File: src/rtl/multicycle_core_if.sv
// Shared instruction/data memory bus for multicycle_core.
// The core drives the request side through the master modport; a memory
// model or arbiter answers through the slave modport.
interface multicycle_core_if #(
  parameter int XLEN = 32
) ();

  logic            mem_req_out;
  logic            mem_we_out;
  logic [XLEN-1:0] mem_addr_out;
  logic [XLEN-1:0] mem_wdata_out;
  logic [XLEN-1:0] mem_rdata_in;
  logic            mem_ready_in;

  modport master (
    output mem_req_out,
    output mem_we_out,
    output mem_addr_out,
    output mem_wdata_out,
    input  mem_rdata_in,
    input  mem_ready_in
  );

  modport slave (
    input  mem_req_out,
    input  mem_we_out,
    input  mem_addr_out,
    input  mem_wdata_out,
    output mem_rdata_in,
    output mem_ready_in
  );

endinterface

File: src/rtl/multicycle_core.sv
// Multi-cycle MIPS-subset core. One FSM walks each instruction through
// FETCH, DECODE, EXEC, MEM and WB over a single shared memory port with a
// req/ready handshake. HALT (all-zero instruction) and FAULT (bad opcode,
// misaligned load/store, memory timeout) are sticky until reset.
module multicycle_core #(
  parameter int          XLEN           = 32,
  parameter logic [31:0] PC_START       = 32'h003FFFFC,
  parameter int          TIMEOUT_CYCLES = 255
) (
  input  logic                 clock,
  input  logic                 reset,
  multicycle_core_if.master    memBus,
  output logic                 halted_out,
  output logic                 fault_out,
  output logic [XLEN-1:0]      pc_out,
  output logic [31:0]          retired_out
);

  typedef enum logic [2:0] {
    FETCH,
    DECODE,
    EXEC,
    MEM,
    WB,
    HALT,
    FAULT
  } state_t;

  localparam logic [5:0] OpRType = 6'b000000;
  localparam logic [5:0] OpAddi  = 6'b001000;
  localparam logic [5:0] OpLw    = 6'b100011;
  localparam logic [5:0] OpSw    = 6'b101011;
  localparam logic [5:0] OpBeq   = 6'b000100;
  localparam logic [5:0] OpBne   = 6'b000101;
  localparam logic [5:0] OpJ     = 6'b000010;

  localparam logic [5:0] FnAdd = 6'b100000;
  localparam logic [5:0] FnSub = 6'b100010;
  localparam logic [5:0] FnAnd = 6'b100100;
  localparam logic [5:0] FnOr  = 6'b100101;
  localparam logic [5:0] FnSlt = 6'b101010;

  localparam logic [XLEN-1:0] PcReset     = XLEN'(PC_START);
  localparam bit              TimeoutOn   = (TIMEOUT_CYCLES != 0);
  localparam logic [31:0]     TimeoutLast = 32'(TIMEOUT_CYCLES - 1);

  state_t            state_q, state_d;
  logic [XLEN-1:0]   pc_q, pc_d;
  logic [31:0]       ir_q, ir_d;
  logic [XLEN-1:0]   ea_q, ea_d;
  logic [XLEN-1:0]   storeData_q, storeData_d;
  logic [XLEN-1:0]   result_q, result_d;
  logic [31:0]       retired_q, retired_d;
  logic [31:0]       timeoutCnt_q, timeoutCnt_d;
  logic              halted_q;
  logic              fault_q;
  logic [XLEN-1:0]   regFile_q [32];

  logic [5:0]        opcode;
  logic [5:0]        funct;
  logic [4:0]        rs;
  logic [4:0]        rt;
  logic [4:0]        rd;
  logic [XLEN-1:0]   immExt;
  logic [XLEN-1:0]   rsVal;
  logic [XLEN-1:0]   rtVal;
  logic [XLEN-1:0]   effAddr;
  logic              legal;
  logic              reqActive;
  logic              timeoutHit;
  logic              retire;
  logic              rfWe;
  logic [4:0]        rfAddr;
  logic [XLEN-1:0]   rfData;

  assign opcode   = ir_q[31:26];
  assign funct    = ir_q[5:0];
  assign rs       = ir_q[25:21];
  assign rt       = ir_q[20:16];
  assign rd       = ir_q[15:11];
  assign immExt   = {{(XLEN-16){ir_q[15]}}, ir_q[15:0]};
  assign rsVal    = (rs == 5'd0) ? '0 : regFile_q[rs];
  assign rtVal    = (rt == 5'd0) ? '0 : regFile_q[rt];
  assign effAddr  = rsVal + immExt;

  assign reqActive  = (state_q == FETCH) || (state_q == MEM);
  assign timeoutHit = TimeoutOn && reqActive && !memBus.mem_ready_in &&
                      (timeoutCnt_q == TimeoutLast);

  // Classify the instruction register as supported or not.
  always_comb begin
    legal = 1'b0;
    case (opcode)
      OpRType: legal = (funct == FnAdd) || (funct == FnSub) || (funct == FnAnd) ||
                       (funct == FnOr)  || (funct == FnSlt);
      OpAddi, OpLw, OpSw, OpBeq, OpBne, OpJ: legal = 1'b1;
      default: legal = 1'b0;
    endcase
  end

  // Next-state, datapath updates, register-file write and retire decision.
  always_comb begin
    state_d     = state_q;
    pc_d        = pc_q;
    ir_d        = ir_q;
    ea_d        = ea_q;
    storeData_d = storeData_q;
    result_d    = result_q;
    retire      = 1'b0;
    rfWe        = 1'b0;
    rfAddr      = 5'd0;
    rfData      = result_q;

    case (state_q)
      FETCH: begin
        if (memBus.mem_ready_in) begin
          ir_d    = memBus.mem_rdata_in[31:0];
          pc_d    = pc_q + XLEN'(4);
          state_d = DECODE;
        end else if (timeoutHit) begin
          state_d = FAULT;
        end
      end

      DECODE: begin
        if (ir_q == 32'd0) begin
          state_d = HALT;
        end else if (!legal) begin
          state_d = FAULT;
        end else begin
          state_d = EXEC;
        end
      end

      EXEC: begin
        case (opcode)
          OpRType: begin
            case (funct)
              FnAdd:   result_d = rsVal + rtVal;
              FnSub:   result_d = rsVal - rtVal;
              FnAnd:   result_d = rsVal & rtVal;
              FnOr:    result_d = rsVal | rtVal;
              default: result_d = {{(XLEN-1){1'b0}}, ($signed(rsVal) < $signed(rtVal))};
            endcase
            state_d = WB;
          end
          OpAddi: begin
            result_d = rsVal + immExt;
            state_d  = WB;
          end
          OpBeq, OpBne: begin
            if ((rsVal == rtVal) == (opcode == OpBeq)) begin
              pc_d = pc_q + (immExt << 2);
            end
            retire  = 1'b1;
            state_d = FETCH;
          end
          OpJ: begin
            pc_d    = {pc_q[XLEN-1:28], ir_q[25:0], 2'b00};
            retire  = 1'b1;
            state_d = FETCH;
          end
          OpLw, OpSw: begin
            if (effAddr[1:0] != 2'b00) begin
              state_d = FAULT;
            end else begin
              ea_d        = effAddr;
              storeData_d = rtVal;
              state_d     = MEM;
            end
          end
          default: state_d = FAULT;
        endcase
      end

      MEM: begin
        if (memBus.mem_ready_in) begin
          if (opcode == OpLw) begin
            result_d = memBus.mem_rdata_in;
            state_d  = WB;
          end else begin
            retire  = 1'b1;
            state_d = FETCH;
          end
        end else if (timeoutHit) begin
          state_d = FAULT;
        end
      end

      WB: begin
        rfWe    = 1'b1;
        rfAddr  = (opcode == OpRType) ? rd : rt;
        rfData  = result_q;
        retire  = 1'b1;
        state_d = FETCH;
      end

      HALT:    state_d = HALT;
      FAULT:   state_d = FAULT;
      default: state_d = FAULT;
    endcase

    retired_d    = retire ? (retired_q + 32'd1) : retired_q;
    timeoutCnt_d = (reqActive && !memBus.mem_ready_in) ? (timeoutCnt_q + 32'd1) : 32'd0;
  end

  // Bus outputs follow the registered state; reset forces them low at once.
  always_comb begin
    memBus.mem_req_out   = 1'b0;
    memBus.mem_we_out    = 1'b0;
    memBus.mem_addr_out  = '0;
    memBus.mem_wdata_out = '0;
    if (reqActive && !reset) begin
      memBus.mem_req_out = 1'b1;
      if (state_q == FETCH) begin
        memBus.mem_addr_out = pc_q;
      end else begin
        memBus.mem_addr_out = ea_q;
        if (opcode == OpSw) begin
          memBus.mem_we_out    = 1'b1;
          memBus.mem_wdata_out = storeData_q;
        end
      end
    end
  end

  // Core state registers, including the sticky halt/fault flags.
  always_ff @(posedge clock or posedge reset) begin
    if (reset) begin
      state_q      <= FETCH;
      pc_q         <= PcReset;
      ir_q         <= '0;
      ea_q         <= '0;
      storeData_q  <= '0;
      result_q     <= '0;
      retired_q    <= '0;
      timeoutCnt_q <= '0;
      halted_q     <= 1'b0;
      fault_q      <= 1'b0;
    end else begin
      state_q      <= state_d;
      pc_q         <= pc_d;
      ir_q         <= ir_d;
      ea_q         <= ea_d;
      storeData_q  <= storeData_d;
      result_q     <= result_d;
      retired_q    <= retired_d;
      timeoutCnt_q <= timeoutCnt_d;
      halted_q     <= (state_d == HALT);
      fault_q      <= (state_d == FAULT);
    end
  end

  // Register file; r0 is never written so it always reads zero.
  always_ff @(posedge clock or posedge reset) begin
    if (reset) begin
      for (int i = 0; i < 32; i++) begin
        regFile_q[i] <= '0;
      end
    end else if (rfWe && (rfAddr != 5'd0)) begin
      regFile_q[rfAddr] <= rfData;
    end
  end

  assign halted_out  = halted_q;
  assign fault_out   = fault_q;
  assign pc_out      = pc_q;
  assign retired_out = retired_q;

endmodule

File: src/flat_wrapper.sv
// flat-port wrapper written by rule: the top's interface ports become plain ports
module multicycle_core_flat 
#(
  parameter int          XLEN           = 32,
  parameter logic [31:0] PC_START       = 32'h003FFFFC,
  parameter int          TIMEOUT_CYCLES = 255
)
  (clock, reset, halted_out, fault_out, pc_out, retired_out, memBus_mem_req_out, memBus_mem_we_out, memBus_mem_addr_out, memBus_mem_wdata_out, memBus_mem_rdata_in, memBus_mem_ready_in);
  multicycle_core_if #(.XLEN(XLEN)) memBus_i ();
  input  logic clock;
  input  logic reset;
  output logic halted_out;
  output logic fault_out;
  output logic [XLEN-1:0] pc_out;
  output logic [31:0] retired_out;
  output wire logic [$bits(memBus_i.mem_req_out)-1:0] memBus_mem_req_out;
  output wire logic [$bits(memBus_i.mem_we_out)-1:0] memBus_mem_we_out;
  output wire logic [$bits(memBus_i.mem_addr_out)-1:0] memBus_mem_addr_out;
  output wire logic [$bits(memBus_i.mem_wdata_out)-1:0] memBus_mem_wdata_out;
  input wire logic [$bits(memBus_i.mem_rdata_in)-1:0] memBus_mem_rdata_in;
  input wire logic [$bits(memBus_i.mem_ready_in)-1:0] memBus_mem_ready_in;
  assign memBus_mem_req_out = memBus_i.mem_req_out;
  assign memBus_mem_we_out = memBus_i.mem_we_out;
  assign memBus_mem_addr_out = memBus_i.mem_addr_out;
  assign memBus_mem_wdata_out = memBus_i.mem_wdata_out;
  assign memBus_i.mem_rdata_in = memBus_mem_rdata_in;
  assign memBus_i.mem_ready_in = memBus_mem_ready_in;
  multicycle_core #(.XLEN(XLEN), .PC_START(PC_START), .TIMEOUT_CYCLES(TIMEOUT_CYCLES)) u_core (.clock(clock), .reset(reset), .memBus(memBus_i), .halted_out(halted_out), .fault_out(fault_out), .pc_out(pc_out), .retired_out(retired_out));
endmodule
File: config.mk
export PLATFORM = asap7
export DESIGN_NAME = multicycle_core_flat
export DESIGN_NICKNAME = d
export VERILOG_FILES = /design/src/rtl/multicycle_core_if.sv /design/src/rtl/multicycle_core.sv /design/src/flat_wrapper.sv
export SDC_FILE = /design/constraint.sdc
export NUM_CORES = 2
export LEC_CHECK = 0
export ABC_AREA = 1
export CELL_PAD_IN_SITES_DETAIL_PLACEMENT = 0
export CELL_PAD_IN_SITES_GLOBAL_PLACEMENT = 1
export CORE_MARGIN = 2
export CORE_UTILIZATION = 25
export CORNER = TC
export CTS_CLUSTER_DIAMETER = 25
export CTS_CLUSTER_SIZE = 10
export DETAILED_ROUTE_END_ITERATION = 10
export DONT_BUFFER_PORTS = 1
export HOLD_SLACK_MARGIN = 2.0
export MAX_ROUTING_LAYER = M5
export PLACE_DENSITY = 0.48
export SLEW_MARGIN = 20
export SYNTH_ARGS = -nofsm -noshare
export SYNTH_HDL_FRONTEND = slang
export SYNTH_SLANG_ARGS = --single-unit
export TNS_END_PERCENT = 10
File: constraint.sdc
# times in ps, capacitances in fF
create_clock -name clock -period 7230 [get_ports clock]
set_input_delay 1446 -clock clock [delete_from_list [all_inputs] [get_ports clock]]
set_output_delay 1446 -clock clock [all_outputs]
set_load 10 [all_outputs]
==> results list <==
- WL per Instance: 4.04 microns
* Power density relative to cell area: 270 nW/um^2
- Die Area: 6330 sq um
* Period Utilization, post-route: 42.9%
- Of all cell types, the one taking the most synthesized area is DFFASRHQNx1_ASAP7_75t_R.
- Number of synthesis warnings: 1
* Worst vdd ir: 258 uV
- Fraction of registers with async set/reset: 100%
* Setup violators final: 0
* Most used flip-flop cell after synthesis: DFFASRHQNx1_ASAP7_75t_R
- Number of diodes: 0
- The cell family contributing the most delay on the critical path is simple AND/OR/NAND/NOR gates.
- Routability congestion estimate from global placement: 0.649
- Xor/xnor cell area share of the yosys netlist: 2.20%
- Category of the critical setup timing path: in2out
- Post-synthesis to final-layout area growth: 7.68%
* Vertical die dimension: 79.6 microns
- Tot Pwr: 0.415 mW
* Uppermost signal routing layer after detailed routing: M5
- Max-cap violations in this run came to 0.
* Number of vias per cell after detailed routing: 8.20
- For this run, the total global-route usage over all layers was measured as 12.8%.
- The longest clock path from root to sink contains 4 buffers.
- The cell sitting at the root of the clock tree is a BUFx16f_ASAP7_75t_R.
* Half-perimeter wire length after detailed placement: 35500 microns
- The cell area that synthesis handed to floorplanning was 1430 sq um.
- STA puts the critical path data required time at 5784 ps.
* Clock input transition at the sequential cells of the worst setup and hold paths: 11 ps
- The multi-input combinational cells in the finished layout cover a total of 839 sq um.
- Hold Path Depth: 1
* Fraction of the mapped netlist area in compound gates: 31.7%
- At the pin with the least slew margin, the transition time is 271 ps.
- 167 I/O pins were placed.
- For the final routed database, the setup TNS stands at 0 ps.
- Number of setup buffers added after CTS: 0
- Number of hold-slack violations in the final timing report: 0
* Leading post-synthesis cells by instance count: NOR2x1_ASAP7_75t_R (1685), NAND2x1_ASAP7_75t_R (1609), DFFASRHQNx1_ASAP7_75t_R (1219), AOI21x1_ASAP7_75t_R (1192), INVx1_ASAP7_75t_R (1126)
- The clock tree synthesis step divided the H-tree into 4 levels.
* Post-Syn Instances: 11575
- Routed length on M3: 26100 microns
- Switching Fraction: 25.1%
- Area of the core region: 5690 sq um
- Clock sinks: 1219
- Wire length of the first global-routing pass: 72300 microns
* Final Slew Violations: 0
* Seq/Total Area, Yosys: 32.4%
- Once the floorplan was initialized, standard cells occupied 25.1% of the core.
- Number of global-route vias before repair: 90512
- Setup repair after global routing missed its margin: false
- Slowest-stage cell, CP: AND2x2_ASAP7_75t_R
* Biggest fanout along the worst timing path: 33
- In this run the tool buffered the top-level ports with 0 buffer cells.
* Total Routed Length: 54000 microns
* Largest cells by area after synthesis: DFFASRHQNx1_ASAP7_75t_R (32%), NOR2x1_ASAP7_75t_R (10%), NAND2x1_ASAP7_75t_R (9.9%)
- Summing over every cut layer, the via total after detailed routing is 109495.
* Net switching power: 0.104 mW
- The post-route netlist has 14.4% of its cells at a drive strength greater than 1.
* Number of placement rows: 279
- Run status: finished, final reports clean
* Setup skew after layout: 14.9 ps
* Leakage component of the power: 1380 nW
- The synthesized design contains 1219 register bits.
- Slowest cell delay on critical path: 61 ps
- By area, the combinational part of the netlist is dominated by compound AO/OA/AOI/OAI gates.
* Count of unique library cells instantiated by Yosys: 44
- Startpoint Class: input pin
* Max Freq: 0.322 GHz
* Global route total overflow: 0
- The layout has 26998 filler cells.
* Avg Synthesized Cell Area: 0.123 sq um
- Largest net degree at the start of global routing: 101
- The first detailed-routing pass ran for 5 iterations.
* Reg-to-reg endpoint: u_core.result_q[31]
- The detailed router put a total of 23200 microns of wire on M2.
* Min-Delay Startpoint: u_core.timeoutCnt_q[7]
- Final antenna-violating net count: 0
- The worst setup path is captured at a primary output.
- Of the total power, registers draw 26.3%.
- Cell-by-cell trace of the critical path: INVx4 -> AND5x1 -> BUFx3 -> AND2x2
* Clock network fraction of design power: 70.5%
- At the later pin of the worst-skew pair, clock insertion delay measures 132 ps.
- After the first detailed-routing iteration, the DRC count stood at 1713.
* Number of gates given a new drive strength after cts: 0
* Hold path endpoint: u_core.timeoutCnt_q[7]
* Die width: 79.6 microns
* Number of remaining DRC errors: 0
* Net count, final: 12410
- Post-synthesis share of cell area spent on and, or, nand and nor gates: 24.8%
* Path class of the lowest-slack min-delay path: reg2reg
- Wire length on M4: 4130 microns
* Hold Buf Count CTS: 0
- Comb pwr share: 3.2%
- TritonCTS built the clock tree.
- Internal power: 0.309 mW
- Of the total synthesized cell area, the portion taken by full adders, half adders and majority gates is 0.113%.
- Data arrives at the worst endpoint at 1656 ps.
- The critical path contains buffers and inverters numbering 2 combined.
* Area share of the largest cell type after synthesis: 32.4%
- Buffers inserted during clock tree synthesis total 144.
- Max transition margin: 15.3%
- Reg area: 462 sq um
- Across all register-to-register paths, the minimum setup slack is 6080 ps.
- FF-to-FF Start: u_core.ir_q[21]
- Number of cells traversed by the worst register-to-register path: 26
- Shortest period the worst path allows: 3102 ps
- Most frequent cell after synthesis: NOR2x1_ASAP7_75t_R
[flip-flops by register name, summed over array words and instances (netlist names)]
name / flops
u_core.ea_q: 32
u_core.fault_out: 1
u_core.halted_out: 1
u_core.ir_q: 32
u_core.pc_out: 30
u_core.regFile_q: 992
u_core.result_q: 32
u_core.retired_out: 32
u_core.state_q: 3
u_core.storeData_q: 32
u_core.timeoutCnt_q: 32
[cell families after synthesis]
| family | Yosys count |
|---|---|
| buffers and inverters | 1998 |
| adder cells (fa/ha/maj) | 9 |
| XOR/XNOR | 196 |
| AND/OR/NAND/NOR | 3962 |
| AO/OA/AOI/OAI | 4189 |
| flip-flops | 1219 |
| other | 2 |
[routing by layer]
metal / up-vias / track usage (%)
M1: 37799 / -
M2: 66746 / 24.2
M3: 4593 / 20.1
M4: 357 / 2.70
M5: 0 / 0.846
M6: 0 / -
M7: - / -
[power groups by stage]
stage	Combinational (mW)	Clock [mW]	Sequential [mW]
after floorplan	0.0105	0	0.112
after global placement	0.0123	0	0.112
after detailed placement	0.0123	0	0.112
after CTS	0.0123	0.296	0.109
after global routing	0.0141	0.304	0.109
final	0.0131	0.292	0.109
[cell type report]
class                           count  share of cell area, %
Timing Repair Buffer              293                   2.47
Sequential cell                  1219                   30.1
Multi-Input combinational cell   8356                   54.6
Inverter                         1134                   3.29
Tap cell                          979                   1.86
Clock buffer                      149                   4.11
Tie cell                         1221                   3.48
Clock inverter                      8                  0.119
[stage by stage]
step	util, %	setup slack, ps	hold WS [ps]	area (sq um)	instances
5_1_grt	27.0	4120	60.5	1540	13359
3_3_place_gp	25.7	4128	57.9	1460	13162
6_report	27.0	4128	58.5	1540	13359
4_1_cts	26.8	4126	58.8	1530	13327
3_5_place_dp	25.7	4126	58.9	1460	13170
2_1_floorplan	-	73.7	56.0	1480	12794
[worst max-delay path by stage]
stage                      from                  endpoint  cells after the start
after detailed placement  reset  memBus_mem_wdata_out[20]                      4
final                     reset  memBus_mem_wdata_out[20]                      4
after CTS                 reset  memBus_mem_wdata_out[20]                      4
after global routing      reset  memBus_mem_wdata_out[20]                      4
after floorplan           reset  memBus_mem_wdata_out[22]                      4
after global placement    reset  memBus_mem_wdata_out[16]                      4
[cells in the final DEF, fill, tap and decap left out, drive strengths merged, types with 3 or more instances in the layout]
| cell | instances |
|---|---|
| OAI22 | 17 |
| NOR2 | 1708 |
| AOI21 | 1192 |
| INV | 1139 |
| AO21 | 1013 |
| NOR3 | 24 |
| OA21 | 738 |
| AND4 | 21 |
| AOI22 | 17 |
| AND3 | 166 |
| TIEHI | 1219 |
| AND5 | 16 |
| AOI211 | 41 |
| FA | 6 |
| OA211 | 16 |
| AO221 | 22 |
| XNOR2 | 28 |
| XOR2 | 168 |
| MAJ | 3 |
| CKINVDC | 3 |
| AO22 | 3 |
| AO32 | 7 |
| OAI21 | 1123 |
| NAND2 | 1617 |
| BUF | 442 |
| NAND3 | 35 |
| AND2 | 249 |
| OR3 | 29 |
| OR4 | 8 |
| OR2 | 87 |
| DFFASRHQN | 1219 |
Power figures use the tool's default switching activity.
